$ cat config.mk
export PLATFORM = ihp-sg13g2
export DESIGN_NAME = gpu_regfile
export DESIGN_NICKNAME = d
export VERILOG_FILES = /design/src/rtl/gpu_regfile.sv
export SDC_FILE = /design/constraint.sdc
export NUM_CORES = 1
export LEC_CHECK = 0
export ABC_AREA = 1
export BUFFER_PORTS_ARGS = -buffer_cell sg13g2_buf_2
export CAP_MARGIN = 20
export CORE_ASPECT_RATIO = 2
export CORE_UTILIZATION = 50
export DETAILED_ROUTE_END_ITERATION = 12
export PLACE_DENSITY = 0.77
export SYNTH_ARGS = -nofsm -noshare
export SYNTH_HDL_FRONTEND = slang
export SYNTH_SLANG_ARGS = --single-unit
$ cat constraint.sdc
create_clock -name clk -period 5.4 [get_ports clk]
set_input_delay 0.54 -clock clk [delete_from_list [all_inputs] [get_ports clk]]
set_output_delay 0.54 -clock clk [all_outputs]
set_load 0.01 [all_outputs]
$ cat src/rtl/gpu_regfile.sv
// Host-accessible GPU register file: single-cycle access handshake, range
// error reporting, command doorbell with held cmd_valid, read-only status.
module gpu_regfile #(
    parameter int DW          = 8,
    parameter int AW          = 8,
    parameter int NREGS       = 12,
    parameter int STATUS_ADDR = 10,
    parameter int CMD_ADDR    = 11
) (
    input  logic                clk,
    input  logic                rst,
    input  logic [AW-1:0]       addr,
    input  logic [DW-1:0]       data_in,
    input  logic                read,
    input  logic                write,
    output logic [DW-1:0]       data_out,
    output logic                do_rdy,
    output logic                err,
    output logic                cmd_valid,
    input  logic                cmd_ack,
    output logic [NREGS*DW-1:0] regs_out
);

    localparam logic [0:0] ST_IDLE = 1'b0;
    localparam logic [0:0] ST_PEND = 1'b1;

    logic [DW-1:0]    r_regs [NREGS];
    logic [0:0]       r_state;
    logic             r_rdy_p1;
    logic             r_err_p1;
    logic [DW-1:0]    r_rdata_p1;

    logic             w_rd;
    logic             w_wr;
    logic             w_in_range;
    logic             w_is_status;
    logic             w_is_cmd;
    logic             w_cmd_valid;
    logic             w_cmd_accept;
    logic             w_err;
    logic [DW-1:0]    w_status;
    logic [DW-1:0]    w_rdata;
    logic [NREGS-1:0] w_wr_en;

    // Read wins over write; a write in the same cycle is silently dropped.
    assign w_rd        = read;
    assign w_wr        = write & ~read;
    assign w_in_range  = ({1'b0, addr} < (AW+1)'(NREGS));
    assign w_is_status = (addr == AW'(STATUS_ADDR));
    assign w_is_cmd    = (addr == AW'(CMD_ADDR));
    assign w_cmd_valid = (r_state == ST_PEND);
    assign w_status    = {{(DW-1){1'b0}}, w_cmd_valid};

    always_comb begin
        w_rdata      = '0;
        w_wr_en      = '0;
        w_err        = 1'b0;
        w_cmd_accept = 1'b0;
        for (int i = 0; i < NREGS; i++) begin
            if (addr == AW'(i)) w_rdata = r_regs[i];
        end
        if (w_is_status) w_rdata = w_status;
        if (w_rd) begin
            w_err = ~w_in_range;
        end else if (w_wr) begin
            if (!w_in_range) begin
                w_err = 1'b1;
            end else if (w_is_cmd) begin
                // Doorbell is judged on the pre-edge state, even if cmd_ack arrives now.
                if (r_state == ST_IDLE) begin
                    w_cmd_accept       = 1'b1;
                    w_wr_en[CMD_ADDR]  = 1'b1;
                end else begin
                    w_err = 1'b1;
                end
            end else if (!w_is_status) begin
                for (int i = 0; i < NREGS; i++) begin
                    if (addr == AW'(i)) w_wr_en[i] = 1'b1;
                end
            end
        end
    end

    always_ff @(posedge clk or posedge rst) begin
        if (rst) begin
            for (int i = 0; i < NREGS; i++) r_regs[i] <= '0;
        end else begin
            for (int i = 0; i < NREGS; i++) begin
                if (w_wr_en[i]) r_regs[i] <= data_in;
            end
        end
    end

    always_ff @(posedge clk or posedge rst) begin
        if (rst) begin
            r_state <= ST_IDLE;
        end else begin
            case (r_state)
                ST_IDLE: if (w_cmd_accept) r_state <= ST_PEND;
                ST_PEND: if (cmd_ack)      r_state <= ST_IDLE;
                default:                   r_state <= ST_IDLE;
            endcase
        end
    end

    // Stage p1: completion pulse, error and read data one cycle after accept
    always_ff @(posedge clk or posedge rst) begin
        if (rst) begin
            r_rdy_p1   <= 1'b0;
            r_err_p1   <= 1'b0;
            r_rdata_p1 <= '0;
        end else begin
            r_rdy_p1 <= w_rd | w_wr;
            r_err_p1 <= w_err;
            if (w_rd) r_rdata_p1 <= w_rdata;
        end
    end

    assign data_out  = r_rdata_p1;
    assign do_rdy    = r_rdy_p1;
    assign err       = r_err_p1;
    assign cmd_valid = w_cmd_valid;

    always_comb begin
        regs_out = '0;
        for (int i = 0; i < NREGS; i++) begin
            regs_out[i*DW +: DW] = (i == STATUS_ADDR) ? w_status : r_regs[i];
        end
    end

endmodule

==> results_dict.tcl, run 1 <==
set metrics [dict create \
    taps 0 \
    clkTransAtPathRegs_ns 0.03 \
    die-width_um 129 \
    netlist_instances 573 \
    routed_wl_um 22000 \
    drive_above_1_share_pct 20.5 \
    worstHoldEndpoint "regs_out[54]" \
    h-tree-depth 4 \
    drtPass1Iterations 4 \
    combPwrFrac_pct 4.6 \
    root_buffer "buf_8" \
    cp-start-kind "primary input" \
    gr-total-overflow 0 \
    post_cts_resized 0 \
    ioPinCount 128 \
    grt_pass1_wl_um 32200 \
    worst_slew_pin_slew_ns 0.327 \
    die_h_um 222 \
    num_rows 49 \
    antenna_found_initial 0 \
    vias 4648 \
    r2r_start "regs_out[50]" \
    p_int_mw 1.50 \
    reg2reg_slack_ns 4.54 \
    synth-seq-area-share_pct 55.4 \
    syn_area_um2 8760 \
    grt_pass1_vias 4418 \
    portBuffers 120 \
    seqPwrFrac_pct 58.0 \
    finish.net_count 753 \
    detail_route.vias_per_cell 6.26 \
    slew_headroom_pct 87.0 \
    synthDistinctLibCells 19 \
    post_drt_wl_per_cell_um 29.6 \
    core_um2 17200 \
    cp.required_ns 5.57 \
    final.period_utilization_pct 34.2 \
    postRouteAntennaNets 0 \
    min_path_cells 2 \
    r2r_end "data_out[2]" \
    p_leak_nw 472 \
    drv_slew 0 \
    syn_to_final_growth_pct 22.2 \
    die_area_um2 28600 \
    worstHoldStart "regs_out[54]" \
    drv_cap 0 \
    cts_hold_buf 0 \
    grt_start_max_net_pins 17 \
    ys_ff_latch 99 \
    netSwitchingFraction_pct 15.7 \
    cts_tree "built" \
    clkPwrFrac_pct 37.4 \
    p_sw_uw 278 \
    status "finished with violations" \
    fmax_mhz 542 \
    rsz0062_at_grt "no" \
    arrival_ns 2.02 \
    violations "fanout limit" \
    hold_class "reg2reg" \
    drt_iter0_drc 410 \
    multi_input_area_um2 3310 \
    total_power_mw 1.78 \
    gp_congestion 0.538 \
    drv_fanout 1 \
    post-route-min-period_ns 1.84 \
    synth.avg_cell_area_um2 15.3 \
    crit_type "in2reg" \
    clock_skew_ns 0.00384 \
    clockBufferDepth 2 \
    setup_viol 0 \
    drc 0 \
    cts.sinks 99 \
    peakVddDrop_uv 2840 \
    worstPathMaxFanout 8 \
    end_kind "flop" \
    grt.total_usage_pct 10.5 \
    cts_buffers 17 \
    tns_ns 0 \
    start_util_pct 50.8 \
    fillers 924 \
    register_area_um2 4850 \
    powerDensity_nw_per_um2 166 \
    clkLatencyLatePin_ns 0.29 \
    num_antenna_cells 0 \
    dpl.hpwl_um 17700 \
    hold_viol_final 0 \
    postCtsSetupRepairBufs 0 \
    rr_worst_depth 8 \
    synth-warning-count 1 \
]
power by group through the flow:
stage | clock network [mW] | logic (mW) | registers, mW
6_report | 0.664 | 0.0821 | 1.03
2_1_floorplan | 0 | 0.0377 | 1.04
3_5_place_dp | 0 | 0.0818 | 1.04
4_1_cts | 0.671 | 0.0824 | 1.03
3_3_place_gp | 0 | 0.0798 | 1.04
5_1_grt | 0.697 | 0.0901 | 1.03
worst max-delay path by stage:
stage | end | startpoint | slack [ns] | cells past startpoint
finish | data_out[4] | addr[5] | 3.56 | 12
global route | data_out[7] | addr[5] | 3.45 | 12
floorplan | cmd_valid | rst | 2.95 | 1
global placement | data_out[3] | addr[5] | 3.39 | 13
CTS | data_out[4] | addr[5] | 3.62 | 12
detailed placement | data_out[4] | addr[5] | 3.31 | 12
Yosys cell counts (all sizes together):
master,number,area share (%)
tielo,1,0.083
nor2,35,3.1
buf,43,4.8
o21ai,90,9.3
inv,30,1.9
dfrbpq,99,55
nor3,14,1.7
nand2,173,15
nor2b,25,2.6
and2,3,0.31
nand2b,9,0.93
nand3,47,4.9
a21oi,4,0.41
per-stage QoR:
stage	hold WS (ns)	utilization (%)	area, µm²	instances	worst slack [ns]
6_report	0.304	62.0	10700	743	3.56
5_1_grt	0.324	62.0	10700	743	3.45
4_1_cts	0.305	62.0	10700	743	3.62
3_5_place_dp	0.297	57.3	9880	713	3.31
3_3_place_gp	0.295	57.3	9880	713	3.39
2_1_floorplan	0.302	-	8800	579	2.95
cell families (layout without fill, tap and decap cells):
logic type / after synthesis / count (layout) / synth area share [%]
other cells: 1 / 7 / 0.0829
buf+inv: 73 / 237 / 6.73
compound gates: 94 / 94 / 9.74
flops: 99 / 99 / 55.4
simple gates: 306 / 306 / 28.1
per-layer routing:
layer   vias to the layer above  GRT usage [%]  routed length (µm)
Metal1                     2241              -                   -
Metal2                     2159           28.4               11400
Metal3                      243           14.3                8700
Metal4                        5          0.872                1900
Metal5                        -              0                  36
worst max-delay path, cell delays in order:
cell and delay (ns):
buf_2 0.06, nor2_2 0.08, nand3_1 0.28, nor2b_1 0.21, buf_1 0.20, buf_1 0.18
buf_1 0.16, nand3_1 0.10, nand2_1 0.05, nor2_1 0.03, nor2b_1 0.07, nor2b_1 0.05
layout make-up:
type,instances,share of cell area (%)
Inverter,30,1.56
Clock inverter,13,0.661
Clock buffer,17,7.00
Timing Repair Buffer,177,14.0
Multi-Input combinational cell,400,30.9
Sequential cell,99,45.3
Tie cell,7,0.475
registers in the layout, indices dropped and copies added, names as in the netlist:
register,count
cmd_valid,1
data_out,8
do_rdy,1
err,1
regs_out,88
placed cells by master (no fill, tap or decap):
| master | instances |
|---|---|
| inv_2 | 2 |
| nand2b_1 | 9 |
| nor3_1 | 11 |
| o21ai_1 | 90 |
| nand3_1 | 47 |
| nor2_1 | 31 |
| nor2_2 | 4 |
| nand2_2 | 6 |
| tielo | 7 |
| nor3_2 | 3 |
| and2_1 | 3 |
| dfrbpq_1 | 99 |
| inv_1 | 41 |
| buf_8 | 1 |
| buf_2 | 120 |
| nor2b_1 | 25 |
| a21oi_1 | 4 |
| buf_1 | 57 |
| nand2_1 | 167 |
| buf_16 | 16 |
Power figures use the tool's default switching activity.
==> run 2, diff against run 1 <==
--- a/config.mk
+++ b/config.mk
@@ -9,9 +9,9 @@
 export BUFFER_PORTS_ARGS = -buffer_cell sg13g2_buf_2
 export CAP_MARGIN = 20
 export CORE_ASPECT_RATIO = 2
-export CORE_UTILIZATION = 50
+export CORE_UTILIZATION = 49
 export DETAILED_ROUTE_END_ITERATION = 12
-export PLACE_DENSITY = 0.77
+export PLACE_DENSITY = 0.78
 export SYNTH_ARGS = -nofsm -noshare
 export SYNTH_HDL_FRONTEND = slang
 export SYNTH_SLANG_ARGS = --single-unit
==> constraint.sdc (replaced) <==
create_clock -name clk -period 1.65 [get_ports clk]
set_input_delay 0.165 -clock clk [delete_from_list [all_inputs] [get_ports clk]]
set_output_delay 0.165 -clock clk [all_outputs]
set_load 0.01 [all_outputs]
==> run 2 against run 1 <==
The run still ends with fanout limit unresolved. Die area increased by 1.6%. Final cell count rose by 2.2%. First-iteration DRC count decreased by 10%. Critical path type unchanged. Largest cell class unchanged.
==> results_dict.tcl, run 2 (synthesis results as in run 1) <==
set metrics [dict create \
    violations "fanout limit" \
    syn_to_final_growth_pct 24.2 \
    final_common_cell "nand2_1" \
    start_util_pct 50.2 \
    vias 4684 \
    dpl.hpwl_um 18000 \
    place_area_um2 10000 \
    drv_fanout 1 \
    detail_route.vias_per_cell 6.17 \
    die_area_um2 29000 \
    rsz0062_at_grt "no" \
    peakVddDrop_uv 12900 \
    crit_type "in2reg" \
    final.period_utilization_pct 77.3 \
    ioPinCount 128 \
    largest_reg_flops 88 \
    hold_class "in2reg" \
    routed_wl_um 22100 \
    cts_buffers 17 \
    worstPathMaxFanout 8 \
    wl_metal2_um 11500 \
    whs_ns 0.0841 \
    portBuffers 120 \
    drc 0 \
    num_antenna_cells 0 \
    die-width_um 130 \
    end_kind "flop" \
    cts.sinks 99 \
    post-place-cells 728 \
    path_cells "buf_2 -> inv_2 -> nor2_1 -> nand3_1 -> nor2_1 -> inv_1 -> nor2b_1 -> nor3_1 -> nand2_1 -> nor2b_1 -> nor2b_1" \
    h-tree-depth 4 \
    drt_iter0_drc 369 \
    antenna_found_initial 0 \
    drv_slew 0 \
    final_area_um2 10900 \
    grt_pass1_vias 4378 \
    pre_cts_slack_ns 0.125 \
    total_power_mw 5.84 \
    highest_layer "Metal5" \
    num_rows 49 \
    drtPass1Iterations 4 \
    critical_path.max_stage_delay_ns 0.32 \
    drv_cap 0 \
    post-route-min-period_ns 1.28 \
    fmax_mhz 784 \
    grt_pass1_wl_um 32300 \
    powerDensity_nw_per_um2 537 \
    clockBufferDepth 2 \
    arrival_ns 1.45 \
    postRouteAntennaNets 0 \
    tns_ns 0 \
    core_um2 17400 \
    finish.net_count 769 \
    cp.required_ns 1.83 \
    final_cell_mix "nand2_1, buf_2, dfrbpq_1" \
    wl_metal3_um 8840 \
    post_drt_wl_per_cell_um 29.1 \
    clkTransAtPathRegs_ns 0.03 \
    drive_above_1_share_pct 20.7 \
    slowest_stage "nand3_1" \
    finalNonFillerCells 759 \
    status "finished with violations" \
    gp_congestion 0.565 \
    root_buffer "buf_8" \
    taps 0 \
    fin_util_pct 62.4 \
    p_leak_nw 472 \
    crit_path_frequent_cell "nor2b_1" \
    worst_slew_pin_slew_ns 0.372 \
    cp-start-kind "primary input" \
    slew_headroom_pct 85.2 \
    worst_slack_ns 0.374 \
    cts_tree "built" \
    routed-wl-metal4_um 1750 \
    fillers 940 \
    grt_start_max_net_pins 17 \
    hold_viol_final 0 \
    gr-total-overflow 0 \
    die_h_um 224 \
    clkLatencyLatePin_ns 0.30 \
    grt.total_usage_pct 10.4 \
    setup_viol 0 \
    clock_skew_ns 0.00708 \
]
[run 2: cell types whose count changed in the layout (fill, tap and decap cells not counted)]
cell / change
buf_1: +11
buf_2: +1
buf_8: +3
dlygate4sd3_1: +1
inv_1: -1
inv_2: +1
[run 2: area by class of cell]
cell class	instances	area, µm²	area share, %
timing repair buffer	193	1680	15.4
clock inverter	13	70.8	0.651
inverter	30	169	1.55
sequential	99	4850	44.6
multi-input combinational	400	3310	30.4
tie	7	50.8	0.467
clock buffer	17	749	6.89
[run 2: worst max-delay path, delay by kind of cell]
| family | cells | cell delay, ns |
|---|---|---|
| AND/OR/NAND/NOR | 8 | 1.08 |
| buffers and inverters | 3 | 0.21 |
[run 2: where the power goes]
group	total [mW]	internal [mW]	switching [mW]
sequential	3.37	3.33	0.0381
combinational	0.276	0.102	0.173
clock	2.19	1.47	0.717
total	5.84	4.91	0.929
[run 2: final timing paths]
check / start / to / slack [ns] / depth (start not counted)
setup / recovery: addr[2] / data_out[5] / 0.37 / 11
hold / removal: write / do_rdy / 0.08 / 3
setup reg to reg: cmd_valid / regs_out[91] / 0.79 / 4
hold reg to reg: regs_out[46] / regs_out[46] / 0.30 / 2
max in group asynchronous: rst / regs_out[34] / 0.96 / 4
min in group asynchronous: rst / regs_out[11] / 0.16 / 2
[run 2: metal layers]
metal   up-vias  track usage [%]
Metal3      233             14.4
Metal4        5            0.661
Metal5        -                0
Metal2     2159             27.5
Metal1     2287                -
[run 2: repair_timing]
item                                   CTS  global route
hold buffers                             1             0
setup buffers                            0             0
endpoints found under the hold margin    1             0
gates resized for setup                  0             0
==> run 3, diff against run 2 <==
--- a/config.mk
+++ b/config.mk
@@ -9,9 +9,9 @@
 export BUFFER_PORTS_ARGS = -buffer_cell sg13g2_buf_2
 export CAP_MARGIN = 20
 export CORE_ASPECT_RATIO = 2
-export CORE_UTILIZATION = 49
+export CORE_UTILIZATION = 50
 export DETAILED_ROUTE_END_ITERATION = 12
-export PLACE_DENSITY = 0.78
+export PLACE_DENSITY = 0.77
 export SYNTH_ARGS = -nofsm -noshare
 export SYNTH_HDL_FRONTEND = slang
 export SYNTH_SLANG_ARGS = --single-unit
==> constraint.sdc (replaced) <==
create_clock -name clk -period 1.3 [get_ports clk]
set_input_delay 0.13 -clock clk [delete_from_list [all_inputs] [get_ports clk]]
set_output_delay 0.13 -clock clk [all_outputs]
set_load 0.01 [all_outputs]
==> run 3 against run 2 <==
The run still ends with fanout limit unresolved. Final area grew 1.3%. Sequential share of layout area shrank 0.57 points. Non-clock buffer count grew 7. Setup slack lost 0.075 ns. Clock skew shrank 0.00089 ns. Die area shrank 1.6%. Clock-buffer cell count is the same. First-iteration DRC count shrank 9.2%. Clock power grew 27%. Critical path depth shrank 3. Routed wire length grew 1.2%. Sequential power grew 27%. Critical path type unchanged. Highest routed layer unchanged.
==> results_dict.tcl, run 3 (synthesis results as in run 1) <==
set metrics [dict create \
    status "finished with violations" \
    violations "fanout limit" \
    cp-start-kind "primary input" \
    rsz0062_at_grt "no" \
    cts.sinks 99 \
    worstPathMaxFanout 8 \
    clock_skew_ns 0.00620 \
    setup_viol 0 \
    grt_pass1_vias 4491 \
    h-tree-depth 4 \
    detail_route.vias_per_cell 6.08 \
    postRouteAntennaNets 0 \
    pre_cts_slack_ns 0.0337 \
    clkTransAtPathRegs_ns 0.03 \
    die-width_um 129 \
    drv_cap 0 \
    drtPass1Iterations 5 \
    gr-total-overflow 0 \
    drv_slew 0 \
    cts_tree "built" \
    dpl.hpwl_um 18100 \
    powerDensity_nw_per_um2 673 \
    hold_class "in2reg" \
    peakVddDrop_uv 12300 \
    finish.net_count 776 \
    die_area_um2 28600 \
    drt_iter0_drc 335 \
    post_cts_resized 0 \
    final.period_utilization_pct 77.0 \
    grt_pass1_wl_um 33000 \
    drv_fanout 1 \
    cp.required_ns 1.46 \
    worst_slew_pin_slew_ns 0.265 \
    grt.total_usage_pct 10.8 \
    slew_headroom_pct 89.4 \
    crit_type "in2reg" \
    finalNonFillerCells 766 \
    clockBufferDepth 2 \
    cts_buffers 17 \
    fillers 886 \
    final_common_cell "nand2_1" \
    post-route-min-period_ns 1.00 \
    hold_viol_final 0 \
    gp_congestion 0.574 \
    vias 4656 \
    core_um2 17200 \
    post_drt_wl_per_cell_um 29.2 \
    post-place-cells 735 \
    tns_ns 0 \
    cts_hold_buf 1 \
    antenna_found_initial 0 \
    clkLatencyLatePin_ns 0.30 \
    arrival_ns 1.16 \
    drive_above_1_share_pct 23.6 \
    portBuffers 120 \
    worst_slack_ns 0.300 \
    drc 0 \
    largest_reg_flops 88 \
    die_h_um 222 \
    taps 0 \
    postCtsSetupRepairBufs 0 \
    final_cell_mix "nand2_1, buf_2, dfrbpq_1" \
    p_leak_nw 460 \
    routed_wl_um 22400 \
    syn_to_final_growth_pct 25.8 \
    end_kind "flop" \
    fmax_mhz 1000 \
    start_util_pct 50.8 \
    grt_start_max_net_pins 17 \
    num_antenna_cells 0 \
    num_rows 49 \
    ioPinCount 128 \
    root_buffer "buf_8" \
]
[run 3: worst max-delay path, stage by stage]
cell and delay (ns):
buf_2 0.06, nor2_2 0.08, nand3_1 0.11, buf_1 0.14, nor3_2 0.23, nand2_2 0.13
buf_1 0.16, o21ai_1 0.11
[run 3: worst paths after layout]
| path | depth (start not counted) | slack (ns) | end | start |
|---|---|---|---|---|
| min reg2reg | 2 | 0.30 | regs_out[2] | regs_out[2] |
| max in group asynchronous | 4 | 0.75 | regs_out[32] | rst |
| min | 3 | 0.03 | do_rdy | write |
| min in group asynchronous | 3 | 0.21 | regs_out[90] | rst |
| max | 8 | 0.30 | regs_out[66] | addr[4] |
| max reg2reg | 8 | 0.40 | data_out[5] | regs_out[61] |
[run 3: power by group]
group          switching, mW  internal (mW)  total (mW)
clock                  0.906           1.87        2.78
combinational          0.223          0.136       0.359
sequential            0.0506           4.23        4.28
total                   1.18           6.24        7.42
[run 3: metal layers]
layer	vias to the layer above	GRT usage [%]	wire, µm
Metal5	-	0	46
Metal4	10	1.08	1740
Metal3	213	14.7	8750
Metal2	2143	29.2	11800
Metal1	2290	-	-
[run 3: cell type report]
class,instances,area (µm²),share of cell area (%)
flip-flops and latches,99,4850,44.0
multi-input cells,400,3310,30.0
repair buffers,200,1820,16.5
clock buffers,17,749,6.80
inverters,30,169,1.53
clock inverters,13,70.8,0.642
tie cells,7,50.8,0.461
[run 3: through the flow]
| step | power [mW] | hold WS [ns] | area, µm² | utilization [%] |
|---|---|---|---|---|
| detailed placement | 4.68 | 0.284 | 10200 | 59.0 |
| global route | 7.60 | 0.00975 | 11000 | 63.9 |
| global placement | 4.67 | 0.277 | 10200 | 59.0 |
| finish | 7.42 | 0.0348 | 11000 | 63.9 |
| CTS | 7.44 | 0.0240 | 11000 | 63.9 |
| floorplan | 4.48 | 0.212 | 8800 | - |
